File: src/rtl/adaptor_pkg.sv
// Shared types and default widths for the cacheline-to-memory burst adaptor.
package adaptor_pkg;

  localparam int unsigned DEFAULT_LINE_W = 256;
  localparam int unsigned DEFAULT_BUS_W  = 32;
  localparam int unsigned DEFAULT_ADDR_W = 32;

  typedef enum logic [1:0] {
    IDLE  = 2'd0,
    READ  = 2'd1,
    WRITE = 2'd2,
    DONE  = 2'd3
  } adaptor_state_t;

endpackage

File: src/rtl/burst_counter.sv
// Beat counter for one line burst; saturates on the final beat instead of wrapping.
module burst_counter #(
  parameter int unsigned BEATS = 8
) (
  input  logic                       clk,
  input  logic                       rst,
  input  logic                       clear,
  input  logic                       inc,
  output logic [$clog2(BEATS)-1:0]   count,
  output logic                       last
);

  localparam int unsigned CNT_W = $clog2(BEATS);

  // last is registered alongside count so it is valid in the same cycle as the final beat
  always_ff @(posedge clk) begin
    if (rst || clear) begin
      count <= '0;
      last  <= 1'b0;
    end else if (inc && !last) begin
      count <= count + CNT_W'(1);
      last  <= (count == CNT_W'(BEATS - 2));
    end
  end

endmodule

File: src/rtl/burst_line_adaptor.sv
// Splits cacheline fills/writebacks into BEATS sequential memory-bus beats.
module burst_line_adaptor
  import adaptor_pkg::*;
#(
  parameter int unsigned LINE_W = DEFAULT_LINE_W,
  parameter int unsigned BUS_W  = DEFAULT_BUS_W,
  parameter int unsigned ADDR_W = DEFAULT_ADDR_W
) (
  input  logic                 clk,
  input  logic                 rst,
  input  logic                 line_read,
  input  logic                 line_write,
  input  logic [ADDR_W-1:0]    line_addr,
  input  logic [LINE_W-1:0]    line_wdata,
  output logic [LINE_W-1:0]    line_rdata,
  output logic                 line_resp,
  output logic                 mem_read,
  output logic                 mem_write,
  output logic [ADDR_W-1:0]    mem_address,
  output logic [BUS_W-1:0]     mem_wdata,
  output logic [BUS_W/8-1:0]   mem_byte_enable,
  input  logic [BUS_W-1:0]     mem_rdata,
  input  logic                 mem_resp
);

  localparam int unsigned BEATS      = LINE_W / BUS_W;
  localparam int unsigned BEAT_BYTES = BUS_W / 8;
  localparam int unsigned LINE_BYTES = LINE_W / 8;
  localparam int unsigned CNT_W      = $clog2(BEATS);
  localparam logic [ADDR_W-1:0] OFF_MASK = ADDR_W'(LINE_BYTES - 1);

  adaptor_state_t          state;
  logic [LINE_W-BUS_W-1:0] wbuf;
  logic [CNT_W-1:0]        count;
  logic                    last;
  logic                    beat_done;
  logic                    cnt_clear;

  assign beat_done = mem_resp && ((state == READ) || (state == WRITE));
  assign cnt_clear = (state == IDLE);

  burst_counter #(
    .BEATS(BEATS)
  ) u_counter (
    .clk   (clk),
    .rst   (rst),
    .clear (cnt_clear),
    .inc   (beat_done),
    .count (count),
    .last  (last)
  );

  // wbuf holds the not-yet-issued beats, lowest next, so mem_wdata stays put across stalls
  always_ff @(posedge clk) begin
    if (rst) begin
      state           <= IDLE;
      line_rdata      <= '0;
      line_resp       <= 1'b0;
      mem_read        <= 1'b0;
      mem_write       <= 1'b0;
      mem_address     <= '0;
      mem_wdata       <= '0;
      mem_byte_enable <= '0;
      wbuf            <= '0;
    end else begin
      line_resp <= 1'b0;
      case (state)
        IDLE: begin
          if (line_write || line_read) begin
            mem_address <= line_addr & ~OFF_MASK;
            mem_wdata   <= line_wdata[BUS_W-1:0];
            wbuf        <= line_wdata[LINE_W-1:BUS_W];
            if (line_write) begin
              state           <= WRITE;
              mem_write       <= 1'b1;
              mem_byte_enable <= '1;
            end else begin
              state    <= READ;
              mem_read <= 1'b1;
            end
          end
        end
        READ: begin
          if (mem_resp) begin
            for (int k = 0; k < int'(BEATS); k++) begin
              if (count == CNT_W'(k)) begin
                line_rdata[k*BUS_W +: BUS_W] <= mem_rdata;
              end
            end
            if (last) begin
              state     <= DONE;
              mem_read  <= 1'b0;
              line_resp <= 1'b1;
            end else begin
              mem_address <= mem_address + ADDR_W'(BEAT_BYTES);
            end
          end
        end
        WRITE: begin
          if (mem_resp) begin
            if (last) begin
              state           <= DONE;
              mem_write       <= 1'b0;
              mem_byte_enable <= '0;
              line_resp       <= 1'b1;
            end else begin
              mem_address <= mem_address + ADDR_W'(BEAT_BYTES);
              mem_wdata   <= wbuf[BUS_W-1:0];
              wbuf        <= wbuf >> BUS_W;
            end
          end
        end
        DONE: begin
          state <= IDLE;
        end
        default: begin
          state <= IDLE;
        end
      endcase
    end
  end

endmodule

File: config.mk
export PLATFORM = asap7
export DESIGN_NAME = burst_line_adaptor
export DESIGN_NICKNAME = d
export VERILOG_FILES = /design/src/rtl/adaptor_pkg.sv /design/src/rtl/burst_counter.sv /design/src/rtl/burst_line_adaptor.sv
export SDC_FILE = /design/constraint.sdc
export NUM_CORES = 1
export LEC_CHECK = 0
export ABC_CLOCK_PERIOD_IN_PS = 320
export BUFFER_PORTS_ARGS = -buffer_cell BUFx4_ASAP7_75t_R
export CORE_MARGIN = 1
export CORE_UTILIZATION = 23
export CORNER = BC
export DETAILED_ROUTE_END_ITERATION = 10
export PLACE_DENSITY_LB_ADDON = 0.3
export SETUP_SLACK_MARGIN = 15.0
export SYNTH_ARGS = -nofsm -noshare
export SYNTH_HDL_FRONTEND = slang
export SYNTH_SLANG_ARGS = --single-unit
File: constraint.sdc
# times in ps, capacitances in fF
create_clock -name clk -period 320 [get_ports clk]
set_clock_uncertainty 10 [all_clocks]
set_input_delay 32 -clock clk [delete_from_list [all_inputs] [get_ports clk]]
set_output_delay 32 -clock clk [all_outputs]
set_load 5 [all_outputs]
After elaboration in Yosys (flattened, before gate mapping)
Index checks and enable logic that the tools add are counted.

Add/sub/neg operators: 2. Eq/ne operators: 21. Muxes and demuxes: 31. Bitwise logic cells: 2. Reduce and logical (&&, ||, !) cells: 26.

Operators with widths (count): $mux 224 (3); $pmux 224 s2 (1); $mux 32 (6); $pmux 32 s2 (2); $add 32x3->32 const B (1); $reduce_and 3->1 (9); $mux 4 (4); $ne 2x2->1 const B (7); $eq 3x3->1 const B (4); $reduce_and 5->1 (2); $mux 2 (4); $ne 2x1->1 const B (4); $pmux 4 s2 (1); $reduce_and 4->1 (2); $mux 1 (7); $eq 3x2->1 const B (2); $pmux 2 s3 (1); $reduce_bool 2->1 (3); $eq 2x2->1 const B (2); $pmux 1 s2 (2); $add 3x1->3 const B (1); $eq 3x1->1 const B (1); $logic_not 3->1 (1); $logic_or 1x1->1 (3); other kinds (7) (9).

Flip-flop bits (word level): 557. Input bits: 325. Output and inout port bits: 327. Word-level logic and storage cells: 100.

Longest topological paths before layout
Gate-level depths: netlist (run 1).

Word-level depth: 4. Gate-level depth with buffers: 9. Gate-level depth less buffers: 6.

By module
From an unflattened synthesis (run 1), not the netlist that was laid out.

Cell total of the unflattened synthesis: 2657. Area, all modules: 364.981 um2.

By module, submodules not included: burst_line_adaptor (times used 1, cells each 2636, area each 362.080 um2, seq. area each 159.505 um2); burst_counter (times used 1, cells each 21, area each 2.901 um2, seq. area each 1.166 um2).

Worst setup path after synthesis (run 1)
Ideal clock, no wire load.

Path type: flip-flop to flip-flop. Start point: register mem_address[2]. End point: register mem_address[26]. Setup time: 15.3 ps. Arrival: 230.9 ps. Data required time: 294.7 ps. Slack: 63.8 ps. Stages on the path, launching flop included: 10. Path buffers: 3. Period minus slack after synthesis: 256.2 ps. Cell sequence: DFFHQNx1 > BUFx6f > OR5x2 > OR4x1 > BUFx6f > OR3x1 > BUFx6f > OR4x1 > OAI21x1 > AO221x2.

Longest elaborated chain between the ends: 4.

Ends and longest elaborated chain: start, declared (line burst_line_adaptor.sv:19) `output logic [ADDR_W-1:0] mem_address,`; start signal, assigned (line burst_line_adaptor.sv:70) `mem_address <= line_addr & ~OFF_MASK;`; start signal, assigned (line burst_line_adaptor.sv:95) `mem_address <= mem_address + ADDR_W'(BEAT_BYTES);`; start signal, assigned (line burst_line_adaptor.sv:107) `mem_address <= mem_address + ADDR_W'(BEAT_BYTES);`; $add 32x3->32 (line burst_line_adaptor.sv:95, burst_line_adaptor.sv:107); $mux 32 (line burst_line_adaptor.sv:90, burst_line_adaptor.sv:101); $mux 32 (line burst_line_adaptor.sv:100) `if (mem_resp) begin`; $pmux 32 s2 (line burst_line_adaptor.sv:67) `case (state)`.

Every way passes these cells. The select of a mux whose other input is x is not followed. A chain may end at the register's enable or synchronous reset.

Worst setup path in the final report (run 1)
Start point: register state[1]. End point: register wbuf[74].

Longest elaborated chain between the ends: 3. Elaborated cells between the ends (all ways): 8. Those cells by class: eq/ne (4); mux (1); reduce/logical (3).

Ends and longest elaborated chain: start, declared (line burst_line_adaptor.sv:32) `adaptor_state_t state;`; start signal, assigned (line burst_line_adaptor.sv:56) `state <= IDLE;`; start signal, assigned (line burst_line_adaptor.sv:74) `state <= WRITE;`; start signal, assigned (line burst_line_adaptor.sv:78) `state <= READ;`; $eq 2x2->1 or $logic_not 2->1 (tied branches) (line burst_line_adaptor.sv:67); $ne 2x2->1 (no source line) or $reduce_bool 2->1 (tied branches); $reduce_and 4->1 (no source line); end signal, assigned (line burst_line_adaptor.sv:72) `wbuf <= line_wdata[LINE_W-1:BUS_W];`; end signal, assigned (line burst_line_adaptor.sv:109) `wbuf <= wbuf >> BUS_W;`; end, declared (line burst_line_adaptor.sv:33) `logic [LINE_W-BUS_W-1:0] wbuf;`.

Several ways; a longest one is shown, not always the timed one.

==> results of run 1 <==
[registers in the layout (all words and copies together) (netlist names)]
signal	flops
mem_wdata	32
mem_byte_enable	1
u_counter.count	3
u_counter.last	1
mem_read	1
state	2
line_resp	1
mem_address	30
wbuf	224
line_rdata	256
[cells by family after synthesis]
| group | after synthesis | synth area share (%) |
|---|---|---|
| AOI/OAI and AO/OA | 828 | 30.4 |
| xor gates and xnor gates | 8 | 0.361 |
| buffers and inverters | 606 | 9.42 |
| DFF | 551 | 44.7 |
| other | 1 | 0.0122 |
| and+or+nand+nor | 610 | 15.0 |
[synthesized netlist by cell type]
cell type,n,area share (%)
AND2x2,50,1.2
AND3x1,14,0.34
AND4x1,2,0.057
AO21x1,34,0.83
AO221x1,1,0.041
AO221x2,1,0.045
AO222x2,2,0.097
AO22x1,35,1.3
AO32x1,17,0.55
AOI211x1,225,11
AOI21x1,6,0.19
BUFx2,236,4.8
BUFx3,1,0.024
BUFx6f,4,0.16
DFFHQNx1,551,45
INVx1,365,4.4
NAND2x1,493,12
NOR2x1,4,0.097
NOR3x1,3,0.13
OA211x2,484,16
OA21x2,10,0.28
OAI21x1,12,0.39
OAI22x1,1,0.041
OR2x2,3,0.073
OR3x1,23,0.56
OR4x1,14,0.40
OR5x1,3,0.097
OR5x2,1,0.037
TIELOx1,1,0.012
XNOR2x1,1,0.049
XNOR2x2,6,0.27
XOR2x2,1,0.045
[cell type report]
type / count / area share (%)
sequential: 551 / 31.8
clock buffer: 53 / 2.47
tie: 2 / 0.0173
timing repair buffer: 1615 / 27.6
multi-input combinational: 1446 / 32.6
clock inverter: 8 / 0.306
inverter: 365 / 3.16
tap: 366 / 2.11
[critical path, delay by kind of cell (launching register included)]
family,cells,cell delay (ps)
buf+inv,1,25
flops,1,57
compound gates,4,151
[power groups by stage]
stage	Sequential, mW	Combinational, mW	Clock [mW]
floorplan	3.07	0.894	0
global placement	3.11	1.26	0
detailed placement	3.11	1.26	0
CTS	3.03	1.49	2.15
global route	3.03	1.61	2.22
finish	3.02	1.54	2.12
[cells in the final DEF (no fill, tap or decap), types with 2 or more instances in the layout]
cell type,instances
NOR3x1,3
INVx1,364
BUFx4f,5
AOI211x1,225
NAND2x1,492
OA211x2,484
AO21x1,33
AO222x2,2
BUFx6f,32
AND4x1,2
OR4x1,14
OR5x1,3
BUFx12,3
AO22x1,35
BUFx3,54
AND2x2,50
TIELOx1,2
OR2x2,3
AO32x1,17
CKINVDCx12,2
OR3x2,8
OA21x2,10
AND3x1,14
BUFx16f,30
OAI21x1,12
OR3x1,15
AOI21x1,6
BUFx2,896
XNOR2x2,6
BUFx4,643
NOR2x1,4
INVx3,5
DFFHQNx1,551
BUFx8,5
[worst min path at each step]
stage	start	endpoint	slack, ps
after global placement	wbuf[98]$_SDFFE_PP0P_	wbuf[98]$_SDFFE_PP0P_	29
after CTS	line_wdata[28]	mem_wdata[28]$_SDFFE_PP0P_	-26
final	line_wdata[220]	wbuf[188]$_SDFFE_PP0P_	4
after global routing	line_wdata[220]	wbuf[188]$_SDFFE_PP0P_	0.8
after floorplan	line_addr[11]	mem_address[11]$_SDFFE_PP0P_	26
after detailed placement	wbuf[85]$_SDFFE_PP0P_	wbuf[85]$_SDFFE_PP0P_	29
[layer usage]
layer	up-vias	routed length [um]	track usage (%)
M1	11700	-	-
M2	16500	4770	18.0
M3	1526	5470	15.4
M4	440	1070	3.25
M5	0	585	2.42
M6	0	0	0
M7	-	0	0
[per-stage QoR]
step                total power [mW]  util (%)  hold WS, ps
CTS                             6.66      31.7        -25.9
detailed placement              4.37      27.5         29.3
global placement                4.37      27.5         29.3
finish                          6.68      32.5         4.04
floorplan                       3.96         -         25.6
global route                    6.86      32.5        0.760
[timing repair]
item	in CTS	in global routing
endpoints found under the hold margin	546	95
setup endpoints to repair	0	0
setup buffers	0	0
hold buffers	705	181
==> run summary, run 1 <==
status -> completed
first-pass GRT wire length -> 16.9 mm
CTS tree -> built
Flop pwr share -> 45.2%
vias in the first global route -> 27,700
ant diodes -> 0
DPL Wire Length -> 8.48 mm
CTS Buffer Depth -> 3
Comb pwr share -> 23.1%
num ports -> 652
Req. time, crit path -> 367 ps
Via density -> 6.86
Finished Layout Cells -> 4,406
worst r2r dst -> wbuf[74]$_SDFFE_PP0P_
Overflow after GRT -> 0
Mean Syn Cell Area -> 0.138 um^2
fmax -> 3.27 GHz
routed len/inst -> 2.70 um
violation count after the first detailed-route iteration -> 601
hold path depth -> 5
PwrDens -> 13,200 nW/um^2
fin. max-slew vios -> 0
Slowest cell on crit path -> OA211x2
CP Capture Point -> wbuf[74]$_SDFFE_PP0P_
Clk pin slew, worst setup/hold paths -> 14 ps
cell mode on critical path -> OA211x2
CTS Buf Count -> 34
Clock Power Share -> 31.7%
worst r2r src -> state[1]$_SDFFE_PP0P_
Layout fillers -> 7,099
RSZ-0062 raised after global routing -> no
Crit Path Class -> flip-flop to flip-flop
final number of setup-violating endpoints -> 0
number of nets still failing antenna checks after routing -> 0
Pre-antenna DRT Iters -> 4
port bufs -> 644
Switch Pwr -> 1.90 mW
min-delay worst type -> input pin to flip-flop
share of layout cells above drive strength 1 -> 55.6%
number of distinct library cells after synthesis -> 32
largest net degree at the start of global routing -> 81
min cycle time layout -> 305 ps
Rows -> 146
P_int -> 4.78 mW
Ys Warns -> 1
sequential element share of the synthesized area -> 44.7%
pre-CTS WS -> 40.8 ps
drc violations -> 0
Crit. End Element -> flip-flop
startpoint class of the critical path -> flip-flop
Pleak -> 307 nW
Die H -> 41.5 um
Setup WS post-layout -> 14.6 ps
Clock Latency Late Sink -> 77 ps
Placed Instances -> 3,459
nets@finish -> 4,340
Rel. slew slack -> 33.9%
Final Cell Area -> 506 um^2
Hold Vio Cnt, Final -> 0
core footprint -> 1560 um^2
cell count of the worst reg-to-reg path -> 5
Initial Utilization -> 23.1%
max cap viols -> 0
die area -> 1720 um^2
Setup TNS -> 0 ps
gp weighted congestion -> 0.565
Switching Fraction -> 28.4%
worst vdd ir -> 5780 uV
die span in x -> 41.5 um
area occupied by multi-input gates -> 165 um^2
root buffer cell -> BUFx8
quantity of gates resized following cts -> 0
clock sink count -> 551
sequential cell area -> 161 um^2
#FFs+latches synth -> 551
Gate Count Post-Synth -> 2,604
Area Growth Syn to Fin -> 40.9%
CP Cell Sequence -> OA211x2 -> AO21x2 -> BUFx6f -> OA211x2 -> AOI211x1
final worst-path cycle share -> 95.4%
CP Max Fanout -> 70
Syn Std Cell Area -> 359 um^2
Placement Cell Area -> 427 um^2
Slew @ Worst Pin -> 212 ps
WL final -> 11.9 mm
via count -> 30,200
r2r setup slk -> 15 ps
slowest stage delay, CP -> 59 ps
H-tree depth -> 2
Worst Path Arrival -> 353 ps
Tot GR Track Use -> 7.97%
crit path from -> state[1]$_SDFFE_PP0P_
No activity file was read; power rests on OpenSTA's default activity.
==> inputs of run 2 (changes only) <==
--- a/config.mk
+++ b/config.mk
@@ -13,6 +13,9 @@
 export DETAILED_ROUTE_END_ITERATION = 10
 export PLACE_DENSITY_LB_ADDON = 0.3
 export SETUP_SLACK_MARGIN = 15.0
+export SKIP_CTS_REPAIR_TIMING = 1
 export SYNTH_ARGS = -nofsm -noshare
 export SYNTH_HDL_FRONTEND = slang
+export SYNTH_HIERARCHICAL = 1
+export SYNTH_MINIMUM_KEEP_SIZE = 0
 export SYNTH_SLANG_ARGS = --single-unit
==> run 2 against run 1 <==
Effect of this change:
- the flow now finishes with violations (hold timing)
- sequential cell count unchanged
- area after synthesis rose by 1.6%
- fmax rose by 3.5%
==> run summary, run 2 <==
status -> finished, violations left
failing checks -> hold timing
Initial Utilization -> 23.1% (+0.029 points)
Largest regs -> line_rdata (256), wbuf (224), mem_wdata (32)
worst vdd ir -> 4670 uV (-19%)
Crit Path Class -> flip-flop to flip-flop
Hold Vio Cnt, Final -> 5 (+5)
vias in the first global route -> 24,100 (-13%)
sequential element share of the synthesized area -> 44.0% (-0.72 points)
asr flop ratio synth -> 0% (unchanged)
hold_sp -> line_wdata[223]
number of nets still failing antenna checks after routing -> 0 (unchanged)
Rel. slew slack -> 31.1% (-2.8 points)
port bufs -> 644 (unchanged)
Gate Count Post-Synth -> 2,657 (+2.0%)
Largest Register -> line_rdata
share of layout cells above drive strength 1 -> 53.3% (-2.3 points)
final worst-path cycle share -> 92.2% (-3.2 points)
Post-synth top cells -> 551 x DFFHQNx1, 500 x NAND2x1, 487 x OA211x2, 364 x INVx1, 225 x AOI211x1
root buffer cell -> BUFx8
RSZ-0062 raised after global routing -> no
Area Growth Syn to Fin -> 37.0%
Mean Syn Cell Area -> 0.137 um^2 (-0.39%)
startpoint class of the critical path -> flip-flop
first-pass GRT wire length -> 16.6 mm (-1.6%)
compound-gate portion of the synthesized area -> 30.4% (-0.068 points)
Crit. End Element -> flip-flop
Die H -> 41.8 um (+0.78%)
drc violations -> 0 (unchanged)
synth top area cells -> DFFHQNx1 44%, OA211x2 16%, NAND2x1 12%
Overflow after GRT -> 0 (unchanged)
final number of setup-violating endpoints -> 0 (unchanged)
leading cell type in the layout, fill and taps excluded -> BUFx2
Main synth FF type -> DFFHQNx1
core footprint -> 1580 um^2 (+1.5%)
worst r2r dst -> wbuf[102]$_SDFFE_PP0P_
most frequent cell after synthesis -> DFFHQNx1
num ports -> 652 (unchanged)
Worst Hold End -> wbuf[191]$_SDFFE_PP0P_
worst hold slack -> -9.82 ps (-13.9 ps)
Layout fillers -> 7,194 (+1.3%)
overall power -> 6.82 mW (+2.1%)
number of distinct library cells after synthesis -> 40 (+25%)
max cap viols -> 0 (unchanged)
largest net degree at the start of global routing -> 115 (+42%)
most frequent cells in the layout -> 715 x BUFx2, 643 x BUFx4, 551 x DFFHQNx1
Worst Path Arrival -> 342 ps (-10 ps)
max reg flops -> 256 (unchanged)
Clock Latency Late Sink -> 76 ps (about the same)
#FFs+latches synth -> 551 (unchanged)
adder-cell share of the synthesized area -> 0% (unchanged)
fmax -> 3.39 GHz (+3.5%)
XOR/XNOR Fraction of Synth Area -> 0.0879% (-0.27 points)
fin. max-slew vios -> 0 (unchanged)
cell count of the worst reg-to-reg path -> 6 (+1)
DPL Wire Length -> 8.88 mm (+4.7%)
r2r setup slk -> 25 ps (+10 ps)
CTS tree -> built
min-delay worst type -> input pin to flip-flop
Pleak -> 303 nW (-1.2%)
Synth top area share -> 44.0% (-0.72 points)
Ys Warns -> 33 (+32)
Pre-antenna DRT Iters -> 4 (unchanged)
CTS Buf Count -> 34 (unchanged)
Req. time, crit path -> 367 ps (about the same)
die span in x -> 41.8 um (+0.78%)
routed len/inst -> 2.89 um (+6.9%)
largest family of logic cells by synthesized area -> compound AO/OA/AOI/OAI gates
die area -> 1750 um^2 (+1.6%)
Tot GR Track Use -> 7.88% (-0.092 points)
nets@finish -> 4,212 (-2.9%)
clock sink count -> 551 (unchanged)
via count -> 30,000 (-0.70%)
cell taking the most area after synthesis -> DFFHQNx1
hold path depth -> 4 (-1)
ant diodes -> 0 (unchanged)
CTS Buffer Depth -> 3 (unchanged)
gp weighted congestion -> 0.568 (+0.55%)
Syn Std Cell Area -> 365 um^2 (+1.6%)
Rows -> 147 (+0.68%)
Via density -> 7.01 (+2.2%)
Clk pin slew, worst setup/hold paths -> 14 ps (about the same)
simple-gate share of the synthesized area -> 15.8% (+0.82 points)
violation count after the first detailed-route iteration -> 643 (+7.0%)
CP Max Fanout -> 114 (+63%)
Setup TNS -> 0 ps (unchanged)
min cycle time layout -> 295 ps (-10.3 ps)
WL final -> 12.3 mm (+3.8%)
Slew @ Worst Pin -> 220 ps (+8.84 ps)
PwrDens -> 13,600 nW/um^2 (+3.3%)
worst r2r src -> state[0]$_SDFFE_PP0P_
H-tree depth -> 2 (unchanged)
## run 2: per-layer routing
metal  GRT usage [%]  vias up  routed length (um)
M1                 -    11600                   -
M2              17.9    16500                4990
M3              13.6     1604                5360
M6                 0        8                   0
M4              5.36      324                1570
M7                 0        -                   0
M5              2.21        8                 434
## run 2: kinds of logic after synthesis
kind of cell / count (synthesis)
DFF: 551
and+or+nand+nor: 644
other: 1
buffers and inverters: 620
xor gates and xnor gates: 2
AOI/OAI and AO/OA: 839
## run 2: how the worst max path moves through the flow
stage	end	from
detailed placement	wbuf[197]$_SDFFE_PP0P_	state[1]$_SDFFE_PP0P_
floorplan	mem_address[27]$_SDFFE_PP0P_	mem_address[2]$_SDFFE_PP0P_
CTS	wbuf[201]$_SDFFE_PP0P_	state[1]$_SDFFE_PP0P_
finish	wbuf[102]$_SDFFE_PP0P_	state[0]$_SDFFE_PP0P_
global placement	wbuf[197]$_SDFFE_PP0P_	state[1]$_SDFFE_PP0P_
global route	wbuf[102]$_SDFFE_PP0P_	state[0]$_SDFFE_PP0P_
## run 2: metrics by stage
step,setup WS [ps],hold WS [ps],util (%),cells,area (um^2)
6_report,24.9,-9.82,31.7,4279,500
3_5_place_dp,50.4,29.3,27.4,3504,432
5_1_grt,1.33,-14.7,31.7,4279,500
3_3_place_gp,50.9,29.4,27.4,3504,432
4_1_cts,49.9,-52.5,28.3,3564,448
2_1_floorplan,92.8,28.2,-,2658,365
## run 2: critical path, stage by stage, from the launching register on
cell and delay [ps]:
DFFHQNx1 48, BUFx3 29, NAND2x2 17, BUFx6f 21, BUFx24 29, OA211x2 54
AOI211x1 12
## run 2: final cells by class
cell class | instances | area (um^2) | area share (%)
Clock buffer | 46 | 13.1 | 2.62
Tie cell | 2 | 0.0875 | 0.0175
Clock inverter | 14 | 2.36 | 0.472
Timing Repair Buffer | 1444 | 128 | 25.5
Sequential cell | 551 | 161 | 32.1
Inverter | 369 | 16.2 | 3.25
Tap cell | 368 | 10.7 | 2.15
Multi-Input combinational cell | 1485 | 169 | 33.8
## run 2: power by group
| part | switching, mW | total [mW] | internal, mW |
|---|---|---|---|
| combinational | 0.742 | 1.51 | 0.768 |
| clock | 1.07 | 2.28 | 1.20 |
| sequential | 0.155 | 3.03 | 2.88 |
==> inputs of run 3 (changes only) <==
--- a/config.mk
+++ b/config.mk
@@ -5,8 +5,9 @@
 export SDC_FILE = /design/constraint.sdc
 export NUM_CORES = 1
 export LEC_CHECK = 0
-export ABC_CLOCK_PERIOD_IN_PS = 320
+export ABC_CLOCK_PERIOD_IN_PS = 300
 export BUFFER_PORTS_ARGS = -buffer_cell BUFx4_ASAP7_75t_R
+export CAP_MARGIN = 20
 export CORE_MARGIN = 1
 export CORE_UTILIZATION = 23
 export CORNER = BC
==> constraint.sdc (replaced) <==
# times in ps, capacitances in fF
create_clock -name clk -period 300 [get_ports clk]
set_clock_uncertainty 10 [all_clocks]
set_input_delay 30 -clock clk [delete_from_list [all_inputs] [get_ports clk]]
set_output_delay 30 -clock clk [all_outputs]
set_load 5 [all_outputs]
==> run 3 against run 2 <==
Effect of this change:
- the flow still finishes with violations (hold timing)
- setup slack better by 2.7 ps
- worst hold slack worse by 4.3 ps
- non-clock buffer count up 10
- count of clock-buffer cells in the layout up 6
- sequential share of layout area down 0.084 points
- final area up 0.26%
- total power up 6.8%
- clock power up 7%
- core utilization up 0.083 points
- largest cell class unchanged
==> run summary, run 3 (synthesized netlist as in run 2, its figures left out) <==
share of layout cells above drive strength 1 -> 53.4% (+0.12 points)
largest net degree at the start of global routing -> 84 (-27%)
Pre-antenna DRT Iters -> 4 (unchanged)
most frequent cells in the layout -> 720 x BUFx2, 644 x BUFx4, 551 x DFFHQNx1
Layout fillers -> 7,196 (+0.028%)
H-tree depth -> 2 (unchanged)
die area -> 1750 um^2 (unchanged)
min cycle time layout -> 272 ps (-22.7 ps)
Clk pin slew, worst setup/hold paths -> 14 ps (about the same)
worst r2r dst -> wbuf[107]$_SDFFE_PP0P_
violation count after the first detailed-route iteration -> 540 (-16%)
Largest regs -> line_rdata (256), wbuf (224), mem_wdata (32)
DPL Wire Length -> 8.93 mm (+0.57%)
Clock Latency Late Sink -> 78 ps (+2 ps)
Pleak -> 304 nW (+0.18%)
min-delay worst type -> input pin to flip-flop
Req. time, crit path -> 346 ps (-21 ps)
routed len/inst -> 2.90 um (+0.56%)
Die H -> 41.8 um (unchanged)
Finished Layout Cells -> 4,289 (+0.23%)
WL final -> 12.4 mm (+0.79%)
ant diodes -> 0 (unchanged)
via count -> 30,100 (+0.46%)
Worst Path Arrival -> 319 ps (-24 ps)
Via density -> 7.03 (+0.23%)
status -> finished, violations left
Worst Hold End -> wbuf[100]$_SDFFE_PP0P_
drc violations -> 0 (unchanged)
Tot GR Track Use -> 7.86% (-0.013 points)
DR WL M3 -> 5.42 mm (+1.3%)
cell count of the worst reg-to-reg path -> 9 (+3)
Rows -> 147 (unchanged)
worst r2r src -> state[0]$_SDFFE_PP0P_
worst vdd ir -> 4880 uV (+4.5%)
max reg flops -> 256 (unchanged)
fmax -> 3.67 GHz (+8.3%)
first-pass GRT wire length -> 16.6 mm (-0.41%)
Initial Utilization -> 23.1% (unchanged)
core footprint -> 1580 um^2 (unchanged)
hold_sp -> line_wdata[132]
Setup TNS -> 0 ps (unchanged)
CP Max Fanout -> 48 (-58%)
r2r setup slk -> 28 ps (+3 ps)
die span in x -> 41.8 um (unchanged)
M2 WL -> 5.06 mm (+1.5%)
Overflow after GRT -> 0 (unchanged)
Rel. slew slack -> 29.0% (-2.2 points)
Placed Instances -> 3,510 (+0.17%)
CTS Buffer Depth -> 3 (unchanged)
root buffer cell -> BUFx8
PwrDens -> 14,500 nW/um^2 (+6.6%)
leading cell type in the layout, fill and taps excluded -> BUFx2
fin. max-slew vios -> 0 (unchanged)
num ports -> 652 (unchanged)
nets@finish -> 4,223 (+0.26%)
clock sink count -> 551 (unchanged)
Crit Path Class -> flip-flop to flip-flop
CTS tree -> built
number of nets still failing antenna checks after routing -> 0 (unchanged)
final number of setup-violating endpoints -> 0 (unchanged)
Area Growth Syn to Fin -> 37.4%
hold path depth -> 4 (unchanged)
startpoint class of the critical path -> flip-flop
RSZ-0062 raised after global routing -> no
failing checks -> hold timing
worst hold slack -> -14.2 ps (-4.33 ps)
Largest Register -> line_rdata
CTS Buf Count -> 34 (unchanged)
vias in the first global route -> 24,300 (+0.51%)
DR WL M4 -> 1.53 mm (-2.2%)
port bufs -> 644 (unchanged)
Slew @ Worst Pin -> 227 ps (+6.88 ps)
max cap viols -> 0 (unchanged)
gp weighted congestion -> 0.570 (+0.32%)
final worst-path cycle share -> 90.8% (-1.4 points)
Hold Vio Cnt, Final -> 17 (+12)
Crit. End Element -> flip-flop
run 3: how the worst max path moves through the flow:
| stage | start | end | slack, ps | cells after the start |
|---|---|---|---|---|
| 2_1_floorplan | mem_address[2]$_SDFFE_PP0P_ | mem_address[27]$_SDFFE_PP0P_ | 73 | 7 |
| 3_3_place_gp | state[0]$_SDFFE_PP0P_ | wbuf[202]$_SDFFE_PP0P_ | 23 | 7 |
| 3_5_place_dp | state[0]$_SDFFE_PP0P_ | wbuf[201]$_SDFFE_PP0P_ | 21 | 7 |
| 4_1_cts | state[0]$_SDFFE_PP0P_ | wbuf[195]$_SDFFE_PP0P_ | 19 | 7 |
| 5_1_grt | state[0]$_SDFFE_PP0P_ | wbuf[107]$_SDFFE_PP0P_ | 16 | 9 |
| 6_report | state[0]$_SDFFE_PP0P_ | wbuf[107]$_SDFFE_PP0P_ | 28 | 9 |
run 3: power breakdown:
| group | internal, mW | total, mW | switching, mW |
|---|---|---|---|
| sequential | 3.07 | 3.24 | 0.165 |
| combinational | 0.821 | 1.62 | 0.796 |
| clock | 1.32 | 2.43 | 1.12 |
| total | 5.21 | 7.29 | 2.08 |
run 3: metal layers:
layer,up-vias,global-route usage (%),part of all wire (%)
M1,11600,-,-
M2,16600,18.3,41
M3,1665,13.5,44
M4,305,4.96,12
M5,8,2.26,3.4
M6,4,0,0
M7,-,0,0
run 3: final cells by class:
cell class / count / area (um^2) / share of cell area, %
clock inverter: 7 / 2.17 / 0.433
clock buffer: 52 / 13.8 / 2.75
timing repair buffer: 1454 / 128 / 25.6
inverter: 369 / 16.2 / 3.24
multi-input combinational: 1486 / 169 / 33.8
tap: 368 / 10.7 / 2.14
sequential: 551 / 161 / 32.0
tie: 2 / 0.0875 / 0.0174
run 3: stage by stage:
| stage | area [um^2] | total power, mW | worst slack, ps | util, % |
|---|---|---|---|---|
| 2_1_floorplan | 365 | 4.29 | 72.8 | - |
| 3_3_place_gp | 433 | 4.71 | 22.9 | 27.4 |
| 3_5_place_dp | 433 | 4.71 | 20.7 | 27.4 |
| 4_1_cts | 449 | 7.10 | 18.8 | 28.4 |
| 5_1_grt | 501 | 7.48 | 15.8 | 31.7 |
| 6_report | 501 | 7.29 | 27.5 | 31.7 |
run 3: critical path, stage by stage (launching register included):
cell and delay, ps:
DFFHQNx1 40, BUFx4f 25, NAND2x2 12, INVx2 7, OAI21x1 17, NAND2x2 23
BUFx3 23, BUFx6f 20, OA211x2 41, AOI211x1 11
